<file path="config.mk">
export PLATFORM = asap7
export DESIGN_NAME = pipeline_control_unit_flat
export DESIGN_NICKNAME = d
export VERILOG_FILES = /design/src/rtl/pipeline_control_unit_if.sv /design/src/rtl/pipeline_control_unit.sv /design/src/flat_wrapper.sv
export SDC_FILE = /design/constraint.sdc
export NUM_CORES = 1
export LEC_CHECK = 0
export BUFFER_PORTS_ARGS = -buffer_cell BUFx4_ASAP7_75t_R
export CELL_PAD_IN_SITES_DETAIL_PLACEMENT = 1
export CELL_PAD_IN_SITES_GLOBAL_PLACEMENT = 1
export CORE_MARGIN = 0.5
export CORE_UTILIZATION = 45
export CORNER = BC
export DETAILED_ROUTE_END_ITERATION = 10
export PLACE_DENSITY_LB_ADDON = 0.1
export SETUP_SLACK_MARGIN = 30.0
export SYNTH_ARGS = -nofsm -noshare
export SYNTH_HDL_FRONTEND = slang
export SYNTH_SLANG_ARGS = --single-unit
</file>
<file path="constraint.sdc">
# times in ps, capacitances in fF
create_clock -name clk -period 580 [get_ports clk]
set_input_delay 116 -clock clk [delete_from_list [all_inputs] [get_ports clk]]
set_output_delay 116 -clock clk [all_outputs]
set_load 2 [all_outputs]
</file>
<file path="src/rtl/pipeline_control_unit_if.sv">
// Pipeline control bundle.
//   master : hazard/branch/memory status toward the control unit (pipeline side)
//   slave  : the control unit; returns stall/flush/freeze controls and counters
interface pipeline_control_unit_if #(
  parameter int CNT_W = 16
);
  // status from the pipeline
  logic             hazard_detected;
  logic             branch_taken;
  logic             mem_r_en;
  logic             mem_w_en;
  logic             sram_ready;
  // controls back to the pipeline
  logic             freeze_if;
  logic             freeze_id;
  logic             bubble_id_exe;
  logic             flush_if_id;
  logic             flush_id_exe;
  logic             freeze_all;
  logic             mem_error;
  logic [CNT_W-1:0] stall_cycles;
  logic [CNT_W-1:0] flush_events;

  modport master (
    output hazard_detected, branch_taken, mem_r_en, mem_w_en, sram_ready,
    input  freeze_if, freeze_id, bubble_id_exe, flush_if_id, flush_id_exe,
           freeze_all, mem_error, stall_cycles, flush_events
  );

  modport slave (
    input  hazard_detected, branch_taken, mem_r_en, mem_w_en, sram_ready,
    output freeze_if, freeze_id, bubble_id_exe, flush_if_id, flush_id_exe,
           freeze_all, mem_error, stall_cycles, flush_events
  );
endinterface

</file>
<file path="src/rtl/pipeline_control_unit.sv">
// Pipeline control unit: arbitrates memory freezes, branch flushes and RAW
// hazard stalls for a 5-stage pipeline, bounds memory waits with a timeout,
// and keeps saturating stall/flush counters.
//   clk  : single clock, rising edge
//   rst  : synchronous active-high reset
//   bus  : pipeline_control_unit_if.slave (status in, controls/counters out)
// Control outputs are combinational so they act in the same cycle as the
// inputs that cause them.
module pipeline_control_unit #(
  parameter int MEM_TIMEOUT = 255,
  parameter int CNT_W       = 16
) (
  input  logic                    clk,
  input  logic                    rst,
  pipeline_control_unit_if.slave  bus
);

  localparam logic [0:0]       RUN      = 1'b0;
  localparam logic [0:0]       MEM_WAIT = 1'b1;
  localparam logic [9:0]       TIMEOUT  = 10'(MEM_TIMEOUT);
  localparam logic [CNT_W-1:0] CNT_MAX  = '1;

  logic [0:0]       state_q, state_d;
  logic [9:0]       wait_cnt_q, wait_cnt_d;
  logic             mem_error_q, mem_error_d;
  logic [CNT_W-1:0] stall_cycles_q, stall_cycles_d;
  logic [CNT_W-1:0] flush_events_q, flush_events_d;

  logic mem_req;
  logic mem_freeze;
  logic freeze_all, do_flush, do_stall;

  assign mem_req = bus.mem_r_en | bus.mem_w_en;

  // Memory wait FSM. wait_cnt counts cycles already spent frozen on the
  // current request, so freeze_all drops once it reaches MEM_TIMEOUT.
  always_comb begin
    state_d     = state_q;
    wait_cnt_d  = wait_cnt_q;
    mem_error_d = mem_error_q;
    mem_freeze  = 1'b0;
    case (state_q)
      RUN: begin
        if (mem_req && !bus.sram_ready) begin
          mem_freeze = 1'b1;
          wait_cnt_d = 10'd1;
          state_d    = MEM_WAIT;
        end
      end
      MEM_WAIT: begin
        if (bus.sram_ready) begin
          wait_cnt_d = '0;
          state_d    = RUN;
        end else if (wait_cnt_q < TIMEOUT) begin
          mem_freeze = 1'b1;
          wait_cnt_d = wait_cnt_q + 10'd1;
        end else begin
          // abort: release the pipeline and flag the error; it never
          // changes sequencing afterwards
          mem_error_d = 1'b1;
          wait_cnt_d  = '0;
          state_d     = RUN;
        end
      end
      default: begin
        state_d    = RUN;
        wait_cnt_d = '0;
      end
    endcase
  end

  // Priority: memory freeze > branch flush > hazard stall. While frozen the
  // pipeline holds branch/hazard stable, so they are acted on at release.
  always_comb begin
    freeze_all = !rst && mem_freeze;
    do_flush   = !rst && !mem_freeze && bus.branch_taken;
    do_stall   = !rst && !mem_freeze && !bus.branch_taken && bus.hazard_detected;
  end

  assign bus.freeze_all    = freeze_all;
  assign bus.flush_if_id   = do_flush;
  assign bus.flush_id_exe  = do_flush;
  assign bus.freeze_if     = do_stall;
  assign bus.freeze_id     = do_stall;
  assign bus.bubble_id_exe = do_stall;
  assign bus.mem_error     = mem_error_q;
  assign bus.stall_cycles  = stall_cycles_q;
  assign bus.flush_events  = flush_events_q;

  // Saturating performance counters.
  always_comb begin
    stall_cycles_d = stall_cycles_q;
    flush_events_d = flush_events_q;
    if ((freeze_all || do_stall) && stall_cycles_q != CNT_MAX)
      stall_cycles_d = stall_cycles_q + 1'b1;
    if (do_flush && flush_events_q != CNT_MAX)
      flush_events_d = flush_events_q + 1'b1;
  end

  always_ff @(posedge clk) begin
    if (rst) begin
      state_q        <= RUN;
      wait_cnt_q     <= '0;
      mem_error_q    <= 1'b0;
      stall_cycles_q <= '0;
      flush_events_q <= '0;
    end else begin
      state_q        <= state_d;
      wait_cnt_q     <= wait_cnt_d;
      mem_error_q    <= mem_error_d;
      stall_cycles_q <= stall_cycles_d;
      flush_events_q <= flush_events_d;
    end
  end

endmodule

</file>
<file path="src/flat_wrapper.sv">
// flat-port wrapper written by rule: the top's interface ports become plain ports
module pipeline_control_unit_flat 
#(
  parameter int MEM_TIMEOUT = 255,
  parameter int CNT_W       = 16
)
  (clk, rst, bus_hazard_detected, bus_branch_taken, bus_mem_r_en, bus_mem_w_en, bus_sram_ready, bus_freeze_if, bus_freeze_id, bus_bubble_id_exe, bus_flush_if_id, bus_flush_id_exe, bus_freeze_all, bus_mem_error, bus_stall_cycles, bus_flush_events);
  pipeline_control_unit_if #(.CNT_W(CNT_W)) bus_i ();
  input  logic clk;
  input  logic rst;
  input wire logic [$bits(bus_i.hazard_detected)-1:0] bus_hazard_detected;
  input wire logic [$bits(bus_i.branch_taken)-1:0] bus_branch_taken;
  input wire logic [$bits(bus_i.mem_r_en)-1:0] bus_mem_r_en;
  input wire logic [$bits(bus_i.mem_w_en)-1:0] bus_mem_w_en;
  input wire logic [$bits(bus_i.sram_ready)-1:0] bus_sram_ready;
  output wire logic [$bits(bus_i.freeze_if)-1:0] bus_freeze_if;
  output wire logic [$bits(bus_i.freeze_id)-1:0] bus_freeze_id;
  output wire logic [$bits(bus_i.bubble_id_exe)-1:0] bus_bubble_id_exe;
  output wire logic [$bits(bus_i.flush_if_id)-1:0] bus_flush_if_id;
  output wire logic [$bits(bus_i.flush_id_exe)-1:0] bus_flush_id_exe;
  output wire logic [$bits(bus_i.freeze_all)-1:0] bus_freeze_all;
  output wire logic [$bits(bus_i.mem_error)-1:0] bus_mem_error;
  output wire logic [$bits(bus_i.stall_cycles)-1:0] bus_stall_cycles;
  output wire logic [$bits(bus_i.flush_events)-1:0] bus_flush_events;
  assign bus_i.hazard_detected = bus_hazard_detected;
  assign bus_i.branch_taken = bus_branch_taken;
  assign bus_i.mem_r_en = bus_mem_r_en;
  assign bus_i.mem_w_en = bus_mem_w_en;
  assign bus_i.sram_ready = bus_sram_ready;
  assign bus_freeze_if = bus_i.freeze_if;
  assign bus_freeze_id = bus_i.freeze_id;
  assign bus_bubble_id_exe = bus_i.bubble_id_exe;
  assign bus_flush_if_id = bus_i.flush_if_id;
  assign bus_flush_id_exe = bus_i.flush_id_exe;
  assign bus_freeze_all = bus_i.freeze_all;
  assign bus_mem_error = bus_i.mem_error;
  assign bus_stall_cycles = bus_i.stall_cycles;
  assign bus_flush_events = bus_i.flush_events;
  pipeline_control_unit #(.MEM_TIMEOUT(MEM_TIMEOUT), .CNT_W(CNT_W)) u_core (.clk(clk), .rst(rst), .bus(bus_i));
endmodule
</file>
After elaboration in Yosys (flattened, before gate mapping) --
Cells that the tools add are included.
Storage, ports and cells: flip-flop bits (word level) 44, bits of input ports 7, output and inout bits 39, logic and storage cells 38
Cells by class: $add $sub $neg 3, $lt $le $gt $ge 1, equality and inequality tests 3, muxes and demuxes 8, bitwise logic cells 4, reduce and logical (&&, ||, !) cells 14
Operators with widths (count):
- adder 16 x 1 -> 16 bit (second input constant) | 2
- inequality test 16 bit (second input constant) | 2
- 2-to-1 mux 10 bit | 3
- one-hot mux 10 bit (2 select lines) | 1
- adder 10 x 1 -> 10 bit (second input constant) | 1
- less-than comparator 10 x 8 -> 1 bit (second input constant) | 1
- logical AND 1 bit | 8
- zero test 1 bit | 4
- 2-to-1 mux 1 bit | 3
- inverter 1 bit | 3
- AND reduction 3 bit | 1
- inequality test 2 x 1 -> 1 bit (second input constant) | 1
- one-hot mux 1 bit (2 select lines) | 1
- logical OR 1 bit | 1
- bitwise OR 1 bit | 1

Logic depth before layout (Yosys ltp) --
Gate-level depths: netlist of run 1.
depth after elaboration 10, depth in mapped cells 7

Least setup slack after synthesis of run 1 --
Ideal clock, no wire load.
kind input to output, start point in rst, end point out bus_freeze_id, arrival 231.4 ps, required time 464.0 ps, slack 232.6 ps, cell stages on the path 5, path buffers 3, cells stage by stage BUFx2 INVx1 BUFx2 AND5x1 BUFx2
Between the ends: word-level cells in the longest chain between the ends 4
Ends and longest elaborated chain:
- start: declaration | RTL line flat_wrapper.sv:10 | input logic rst;
- zero test 1 bit | RTL line pipeline_control_unit.sv:77 | do_stall = !rst && !mem_freeze && !bus.branch_taken && bus.hazard_detected;
- logical AND 1 bit (3 in a row) | RTL line pipeline_control_unit.sv:77
- end: declaration | RTL line flat_wrapper.sv:17 | output wire logic [$bits(bus_i.freeze_id)-1:0] bus_freeze_id;
No other way between the ends.

Final worst setup path of run 1 --
start point in rst, end point out bus_freeze_if
Between the ends: word-level cells in the longest chain between the ends 4
Ends and longest elaborated chain:
- zero test 1 bit | RTL line pipeline_control_unit.sv:77
- logical AND 1 bit (3 in a row) | RTL line pipeline_control_unit.sv:77
- end: declaration | RTL line flat_wrapper.sv:16 | output wire logic [$bits(bus_i.freeze_if)-1:0] bus_freeze_if;
No other way between the ends.

==> results.py, run 1 <==
metrics = {
    "cts": {
        "clockBufferDepth": 2,
        "numCtsBuffers": 5,
        "root_buffer": "BUFx2",
        "cts_setup_buffers": 0,
        "cts-resized-gates": 0,
        "h-tree-depth": 2,
        "clkTransAtPathRegs_ps": 26,
        "cts_tree": "done",
        "cts_sinks": 42,
        "clock_latency_ps": 39,
        "ctsHoldBuffers": 0,
    },
    "global_route": {
        "grt_overflow_total": 0,
        "grt_max_degree": 23,
        "track_usage": 0.0857,
        "grt_pass1_wl_mm": 1.02,
        "grt_pass1_vias": 2427,
    },
    "worst_setup_path": {
        "endpoint_kind": "output pin",
        "crit_family": "buffers and inverters",
        "arrival_ps": 284,
        "critPathMaxStageDelay_ps": 37,
        "slowest_stage": "BUFx3",
        "start_kind": "primary input",
        "path_cells": "BUFx4 -> INVx1 -> BUFx3 -> AND5x1 -> BUFx4",
        "path_buf_inv": 4,
        "path_common_cell": "BUFx4",
        "required_ps": 464,
        "regToRegSetupSlack_ps": 317,
        "critPathMaxFanout": 22,
        "crit_type": "in -> out",
    },
    "floorplanning": {
        "dieArea_um2": 90.3,
        "placeableCoreArea_um2": 70.5,
        "die_x_um": 9.50,
        "die_h_um": 9.50,
        "io_pins": 46,
        "initial_core_util": 0.461,
        "rows": 31,
    },
    "sta": {
        "period_minus_slack_ps": 400,
        "tightest_slew_ps": 65.6,
        "setup_violations": 0,
        "finalCritPeriodShare": 0.690,
        "fmax_ghz": 2.50,
        "drv_slew": 0,
        "relSlewSlack": 0.795,
        "hold_violations": 0,
        "finalSetupTns_ps": 0,
        "skew_ps": 4.09,
        "rsz0062_at_grt": "no",
    },
    "logic_synthesis": {
        "synth-compound-area-share": 0.211,
        "synth_area_um2": 32.5,
        "postSynthAreaPerCell_um2": 0.124,
        "ys_types": 35,
        "synth_top_area_frac": 0.377,
        "yosysSeqAreaShare": 0.377,
        "yosys.area_share.simple": 0.301,
        "yosysTopAreaCell": "DFFHQNx1",
        "synth_fa_ha_area_frac": 0,
        "synthCells": 262,
        "ys_top_cells_by_area": "DFFHQNx1 (38%), INVx1 (6.1%), AND3x1 (4.6%), AO21x1 (4.6%), NOR2x1 (4.0%)",
        "synth_comb_area_leader": "simple AND/OR/NAND/NOR gates",
        "synth_xor_area_frac": 0.0197,
        "synthesis.nets": 269,
        "ys_warn_count": 1,
        "synth-seq-cells": 42,
    },
    "route": {
        "vias": 2414,
        "drt_pass1_iterations": 4,
        "wl_per_cell_um": 1.63,
        "drt_iter0_markers": 49,
        "drc": 0,
        "viasPerCell": 6.60,
        "routed_wirelength_um": 597,
        "antenna_left": 0,
    },
    "power": {
        "p_leak_uw": 0.0239,
        "power_density_nw_per_um2": 5110,
        "ir_worst_vdd_mv": 1.56,
    },
    "cells_and_area": {
        "diodes": 0,
        "layout.nets": 310,
        "stdcell_area_um2": 38.8,
        "syn2layout_area_growth_pct": 19.4,
        "drive_gt1_frac": 0.309,
    },
    "place": {
        "placed_area_um2": 38.1,
        "routabilityCongestion": 0.532,
        "place_hpwl_um": 459,
        "port_buffers": 45,
    },
    "flow_run": {
        "cap_violations": 0,
    },
    "hold_path": {
        "min_path_type": "reg -> reg",
    },
    "status": {
        "status": "finished, final reports clean",
    },
}
-- cells by family after synthesis --
logic type                Yosys count
xor gates and xnor gates            4
and+or+nand+nor                    99
AOI/OAI and AO/OA                  59
buffers and inverters              58
DFF                                42
-- registers in the layout (all words and copies together), names as in the netlist --
| signal | flops |
|---|---|
| u_core.bus.mem_error | 1 |
| u_core.wait_cnt_q | 8 |
| u_core.bus.stall_cycles | 16 |
| u_core.state_q | 1 |
| u_core.bus.flush_events | 16 |
-- layer usage --
metal / wire length (um) / GRT usage
M2: 233 / 0.185
M3: 308 / 0.185
M4: 37 / 0.0240
M5: 18 / 0.0192
M6: 0 / 0
M7: 0 / 0
-- area by class of cell --
type,count,area [um^2]
fillers,531,31.7
flip-flops and latches,42,12.2
inverters,46,2.03
repair buffers,46,4.68
clock buffers,8,0.787
multi-input cells,162,17.3
well taps,62,1.81
-- cell usage after synthesis --
master     n
DFFHQNx1  42
OR4x2      1
OA211x2    5
XOR2x2     2
BUFx6f     1
AND3x2     1
NAND3x1    1
AOI211x1   3
AOI21x1   10
AND3x1    17
AND2x2     7
AND4x1     2
NAND3x2    1
OR4x1     11
OA31x2     1
OA221x2    1
OR3x4      1
OR5x1      8
AO32x1     1
NOR2x1    15
INVx1     45
BUFx3      1
BUFx2     10
AND4x2     1
NOR3x1     1
AO31x2     2
NAND2x1    5
OAI21x1    9
OR3x1     15
INVx2      1
AND5x1     8
OA21x2    10
XNOR2x2    2
AO21x1    17
OR2x2      4
-- metrics by stage --
stage	utilization	hold slack [ps]	instances	worst slack (ps)	power, uW
2_1_floorplan	-	35.3	262	233	133
3_3_place_gp	0.540	36.3	358	183	138
3_5_place_dp	0.540	36.8	358	182	138
4_1_cts	0.551	37.8	366	182	200
5_1_grt	0.551	40.0	366	173	204
6_report	0.551	37.3	366	180	198
-- where the power goes --
group	internal [uW]	switching (uW)	total, uW
clock	29.7	35.5	65.2
combinational	9.22	11.7	20.9
sequential	110	2.09	112
-- final timing paths --
path	from	end	cells past startpoint
worst max-delay path	rst	bus_freeze_if	5
worst min-delay path	u_core.bus.mem_error$_SDFFE_PP0P_	u_core.bus.mem_error$_SDFFE_PP0P_	1
worst max register to register	u_core.bus.stall_cycles[0]$_SDFFE_PP0P_	u_core.bus.stall_cycles[3]$_SDFFE_PP0P_	5
worst min register to register	u_core.bus.mem_error$_SDFFE_PP0P_	u_core.bus.mem_error$_SDFFE_PP0P_	1
-- placed cells by master (no fill, tap or decap), types with 4 or more instances in the layout --
master    count
INVx1        45
BUFx4        45
DFFHQNx1     42
AND3x1       17
AO21x1       17
NOR2x1       15
OR3x1        15
OR4x1        11
OA21x2       10
AOI21x1      10
OAI21x1       9
AND5x1        8
OR5x1         8
AND2x2        7
BUFx2         6
NAND2x1       5
OA211x2       5
OR2x2         4
Power figures use the tool's default switching activity.
==> run 2: changes to the inputs <==
ABC_AREA = 1   (was default)
CORE_UTILIZATION = 40   (was 45)
clock period = 350 ps   (was 580 ps; I/O delays follow)
==> run 2 against run 1 <==
Against the previous run:
- worst setup slack got worse by 130 ps
- final area increased by 14%
- clock power is 67% higher
- cell count increased by 17%
- critical path depth grew 1
- core utilization shrank 8.1 points
- largest cell class unchanged
- highest routed layer unchanged
==> results.py, run 2 <==
metrics = {
    "logic_synthesis": {
        "synthCells": 312,
        "yosysSeqAreaShare": 0.320,
        "synth_top_area_frac": 0.320,
        "synth_area_um2": 38.2,
        "yosysMostFrequentCell": "INVx1",
        "ys_top_cells_by_area": "DFFHQNx1 (32%), NOR2x1 (9.2%), AOI21x1 (8.5%), NAND2x1 (7.8%), XOR2x2 (5.9%)",
        "yosys.area_share.simple": 0.342,
        "synth_xor_area_frac": 0.0587,
        "synth-seq-cells": 42,
        "synthesis.nets": 319,
        "postSynthAreaPerCell_um2": 0.123,
        "synth-compound-area-share": 0.172,
        "yosysTopAreaCell": "DFFHQNx1",
        "synth_top_cells_by_count": "INVx1 (49), DFFHQNx1 (42), NOR2x1 (40), NAND2x1 (34), AOI21x1 (28)",
        "synth_comb_area_leader": "simple AND/OR/NAND/NOR gates",
        "synth_fa_ha_area_frac": 0,
        "synthArstFlopShare": 0,
        "synth_ff_type": "DFFHQNx1",
        "ys_warn_count": 1,
        "ys_types": 28,
    },
    "route": {
        "vias": 2398,
        "drc": 0,
        "routed_wirelength_um": 625,
        "viasPerCell": 5.62,
        "drt_iter0_markers": 35,
        "drt_pass1_iterations": 2,
        "antenna_left": 0,
        "wl_per_cell_um": 1.46,
    },
    "global_route": {
        "m2_usage": 0.168,
        "grt_pass1_vias": 2471,
        "track_usage": 0.0711,
        "grt_pass1_wl_mm": 1.06,
        "grt_max_degree": 22,
        "busiest_layer": "M2",
        "use_m4": 0.0193,
        "m3_usage": 0.142,
        "grt_overflow_total": 0,
    },
    "place": {
        "routabilityCongestion": 0.509,
        "dp.cells": 419,
        "port_buffers": 45,
        "dp_slack_ps": 67.4,
        "place_hpwl_um": 490,
    },
    "sta": {
        "tightest_slew_ps": 100,
        "hold_slack_ps": 39.7,
        "finalCritPeriodShare": 0.850,
        "relSlewSlack": 0.687,
        "layout_setup_ws_ps": 52.3,
        "period_minus_slack_ps": 298,
        "finalSetupTns_ps": 0,
        "setup_violations": 0,
        "skew_ps": 3.20,
        "drv_slew": 0,
        "hold_violations": 0,
        "fmax_ghz": 3.36,
        "rsz0062_at_grt": "no",
    },
    "cts": {
        "clock_latency_ps": 39,
        "clkTransAtPathRegs_ps": 28,
        "cts_sinks": 42,
        "h-tree-depth": 2,
        "clockBufferDepth": 2,
        "cts-resized-gates": 0,
        "root_buffer": "BUFx2",
        "cts_tree": "done",
        "cts_setup_buffers": 0,
        "ctsHoldBuffers": 0,
        "numCtsBuffers": 5,
    },
    "power": {
        "power_frac_comb": 0.151,
        "power_density_nw_per_um2": 7940,
        "power_frac_seq": 0.539,
        "ir_worst_vdd_mv": 2.32,
        "p_leak_uw": 0.0274,
        "cellInternalPower_uw": 255,
        "p_sw_uw": 97.4,
        "power_uw": 353,
        "pwr-share-clk": 0.310,
        "switching_share": 0.276,
    },
    "flow_run": {
        "cap_violations": 0,
    },
    "hold_path": {
        "min_to": "u_core.bus.flush_events[14]$_SDFFE_PP0P_",
        "hp-start": "u_core.bus.flush_events[14]$_SDFFE_PP0P_",
        "min_path_type": "reg -> reg",
        "hold_depth": 1,
    },
    "floorplanning": {
        "die_x_um": 10.8,
        "initial_core_util": 0.405,
        "dieArea_um2": 116,
        "rows": 36,
        "die_h_um": 10.8,
        "io_pins": 46,
        "placeableCoreArea_um2": 94.5,
    },
    "cells_and_area": {
        "final_cell_mix": "INVx1 (49), BUFx4 (45), DFFHQNx1 (42)",
        "syn2layout_area_growth_pct": 16.2,
        "layout.nets": 361,
        "drive_gt1_frac": 0.310,
        "final_common_cell": "INVx1",
        "n_fill_cell": 638,
        "diodes": 0,
        "fin_cells": 427,
    },
    "worst_setup_path": {
        "r2r_cells": 11,
        "regToRegSetupSlack_ps": 64,
        "critPathMaxFanout": 5,
        "required_ps": 280,
        "r2r_start": "u_core.bus.flush_events[0]$_SDFFE_PP0P_",
        "arrival_ps": 228,
        "start_kind": "flip-flop",
        "endpoint_kind": "output pin",
        "crit_type": "reg -> out",
        "timing.rr.end": "u_core.bus.flush_events[8]$_SDFFE_PP0P_",
    },
    "status": {
        "status": "finished, final reports clean",
    },
}
## run 2: worst max-delay path by stage
stage	end	from	slack, ps
after floorplan	bus_freeze_id	rst	101
after global placement	u_core.bus.stall_cycles[6]$_SDFFE_PP0P_	bus_sram_ready	69
after detailed placement	u_core.bus.flush_events[7]$_SDFFE_PP0P_	bus_sram_ready	67
after CTS	bus_flush_if_id	u_core.wait_cnt_q[0]$_SDFFE_PP0P_	51
after global routing	bus_flush_if_id	u_core.wait_cnt_q[0]$_SDFFE_PP0P_	42
final	bus_flush_if_id	u_core.wait_cnt_q[0]$_SDFFE_PP0P_	52
## run 2: logic make-up after synthesis
group	after synthesis
xor+xnor	14
flops	42
simple gates	129
compound gates	59
buf+inv	68
## run 2: critical path, cell delays in order (launching register included)
cell and delay, ps:
DFFHQNx1 52, NOR2x1 19, AND2x2 21, NAND3x1 10, AOI21x1 21, AND3x1 36
BUFx4 26
## run 2: final cells by class
cell class	instances	area (um^2)	share of cell area
flip-flops and latches	42	12.2	0.276
well taps	72	2.10	0.0473
repair buffers	47	4.77	0.107
inverters	56	2.64	0.0594
multi-input cells	202	21.9	0.493
clock buffers	8	0.787	0.0177
## run 2: through the flow
stage | cell area (um^2) | util
floorplan | 38.2 | -
global placement | 43.6 | 0.462
detailed placement | 43.6 | 0.462
CTS | 44.4 | 0.470
global route | 44.4 | 0.470
finish | 44.4 | 0.470
## run 2: power groups by stage
stage,Sequential [uW],Clock [uW],Combinational [uW]
6_report,190,109,53.3
5_1_grt,191,116,56.1
4_1_cts,190,112,54.2
3_5_place_dp,197,0,54.1
3_3_place_gp,197,0,53.6
2_1_floorplan,197,0,45.6
## run 2: routing by layer
layer	wire (um)	part of all wire
M2	288	0.46
M3	296	0.47
M4	25	0.040
M5	14	0.022
M6	0	0
M7	0	0
==> run 3: changes to the inputs <==
CTS_BUF_LIST = BUFx8_ASAP7_75t_R BUFx16f_ASAP7_75t_R   (was default)
==> run 3 against run 2 <==
Against the previous run:
- power is 9.6% higher
- worst setup slack better by 7.1 ps
- global-route usage rose by 0.10 points
- hold slack lost 0.78 ps
- via count decreased by 0.42%
- clock skew fell by 1.4 ps
- final area up 0.82%
- sequential power barely moved
- die area unchanged
==> results.py, run 3 (synthesis gave the netlist of run 2 again) <==
metrics = {
    "status": {
        "status": "finished, final reports clean",
    },
    "global_route": {
        "m2_usage": 0.170,
        "grt_pass1_wl_mm": 1.06,
        "m3_usage": 0.143,
        "busiest_layer": "M2",
        "grt_max_degree": 22,
        "use_m4": 0.0204,
        "grt_pass1_vias": 2481,
        "track_usage": 0.0721,
        "grt_overflow_total": 0,
    },
    "floorplanning": {
        "dieArea_um2": 116,
        "initial_core_util": 0.405,
        "io_pins": 46,
        "rows": 36,
        "die_h_um": 10.8,
        "die_x_um": 10.8,
        "placeableCoreArea_um2": 94.5,
    },
    "cells_and_area": {
        "ff_latch_area_um2": 12.2,
        "drive_gt1_frac": 0.307,
        "diodes": 0,
        "fin_util": 0.474,
        "stdcell_area_um2": 44.8,
        "multi_input_area_um2": 21.9,
        "layout.nets": 361,
        "final_common_cell": "INVx1",
        "n_fill_cell": 645,
        "syn2layout_area_growth_pct": 17.2,
        "final_cell_mix": "INVx1 (50), BUFx4 (45), DFFHQNx1 (42)",
    },
    "sta": {
        "fmax_ghz": 3.44,
        "drv_slew": 0,
        "finalCritPeriodShare": 0.830,
        "hold_slack_ps": 38.9,
        "setup_violations": 0,
        "relSlewSlack": 0.687,
        "tightest_slew_ps": 100,
        "rsz0062_at_grt": "no",
        "layout_setup_ws_ps": 59.5,
        "finalSetupTns_ps": 0,
        "hold_violations": 0,
        "period_minus_slack_ps": 291,
        "skew_ps": 1.85,
    },
    "worst_setup_path": {
        "crit_type": "reg -> out",
        "start_kind": "flip-flop",
        "required_ps": 280,
        "critPathMaxFanout": 5,
        "arrival_ps": 221,
        "timing.rr.end": "u_core.bus.flush_events[8]$_SDFFE_PP0P_",
        "crit_family": "simple AND/OR/NAND/NOR gates",
        "path_cells": "NOR2x1 -> AND2x2 -> NAND3x1 -> AOI21x1 -> AND3x1 -> BUFx4",
        "slowest_stage": "DFFHQNx1",
        "endpoint_kind": "output pin",
        "r2r_start": "u_core.bus.flush_events[0]$_SDFFE_PP0P_",
        "critPathMaxStageDelay_ps": 49,
        "regToRegSetupSlack_ps": 67,
        "path_buf_inv": 1,
        "r2r_cells": 11,
    },
    "route": {
        "drt_iter0_markers": 32,
        "drc": 0,
        "vias": 2388,
        "wl_per_cell_um": 1.47,
        "routed_wirelength_um": 626,
        "wl_m4_um": 27,
        "viasPerCell": 5.59,
        "drt_pass1_iterations": 2,
        "wl_m3_um": 296,
        "wl_m2_um": 286,
        "antenna_left": 0,
    },
    "hold_path": {
        "min_path_type": "reg -> reg",
        "min_to": "u_core.bus.flush_events[14]$_SDFFE_PP0P_",
        "hp-start": "u_core.bus.flush_events[14]$_SDFFE_PP0P_",
        "hold_depth": 1,
    },
    "cts": {
        "clock_latency_ps": 36,
        "root_buffer": "BUFx8",
        "clockBufferDepth": 2,
        "cts_setup_buffers": 0,
        "numCtsBuffers": 5,
        "clkTransAtPathRegs_ps": 12,
        "cts_sinks": 42,
        "h-tree-depth": 2,
        "cts_tree": "done",
        "ctsHoldBuffers": 0,
        "cts-resized-gates": 0,
    },
    "place": {
        "placed_area_um2": 43.6,
        "routabilityCongestion": 0.509,
        "place_hpwl_um": 490,
        "port_buffers": 45,
        "dp_slack_ps": 67.4,
    },
    "power": {
        "ir_worst_vdd_mv": 3.01,
        "p_leak_uw": 0.0278,
        "power_density_nw_per_um2": 8630,
    },
    "flow_run": {
        "cap_violations": 0,
    },
}
==> run 3: changes by cell type in the layout (fill, tap and decap cells not counted), sizes merged <==
cell and change:
INV +2, BUF -2
==> run 3: cell type report <==
class / count / share of cell area
multi-input combinational: 202 / 0.489
sequential: 42 / 0.273
timing repair buffer: 47 / 0.106
inverter: 56 / 0.0589
tap: 72 / 0.0469
clock buffer: 6 / 0.0234
clock inverter: 2 / 0.00228
==> run 3: where the power goes <==
part | total (uW) | switching, uW | internal, uW
clock network | 142 | 62.7 | 79.1
logic | 53.2 | 32.0 | 21.2
registers | 192 | 5.22 | 186
total | 387 | 99.9 | 287
==> run 3: metrics by stage <==
step | cells | total power, uW
after CTS | 427 | 390
after global routing | 427 | 397
after floorplan | 312 | 242
after global placement | 419 | 251
after detailed placement | 419 | 251
final | 427 | 387
==> run 3: how the worst max path moves through the flow <==
stage                                            startpoint                                      end  slack [ps]  cells after the start
after floorplan                                         rst                            bus_freeze_id         101                      5
after global placement                       bus_sram_ready  u_core.bus.stall_cycles[6]$_SDFFE_PP0P_          69                     10
after detailed placement                     bus_sram_ready  u_core.bus.flush_events[7]$_SDFFE_PP0P_          67                     10
after CTS                 u_core.wait_cnt_q[0]$_SDFFE_PP0P_                          bus_flush_if_id          58                      6
after global routing      u_core.wait_cnt_q[0]$_SDFFE_PP0P_                          bus_flush_if_id          51                      6
final                     u_core.wait_cnt_q[0]$_SDFFE_PP0P_                          bus_flush_if_id          59                      6
==> run 3: layer usage <==
layer | vias up | part of all wire
M4 | 26 | 0.043
M3 | 57 | 0.47
M1 | 1042 | -
M2 | 1263 | 0.46
M6 | 0 | 0
M5 | 0 | 0.024
M7 | - | 0
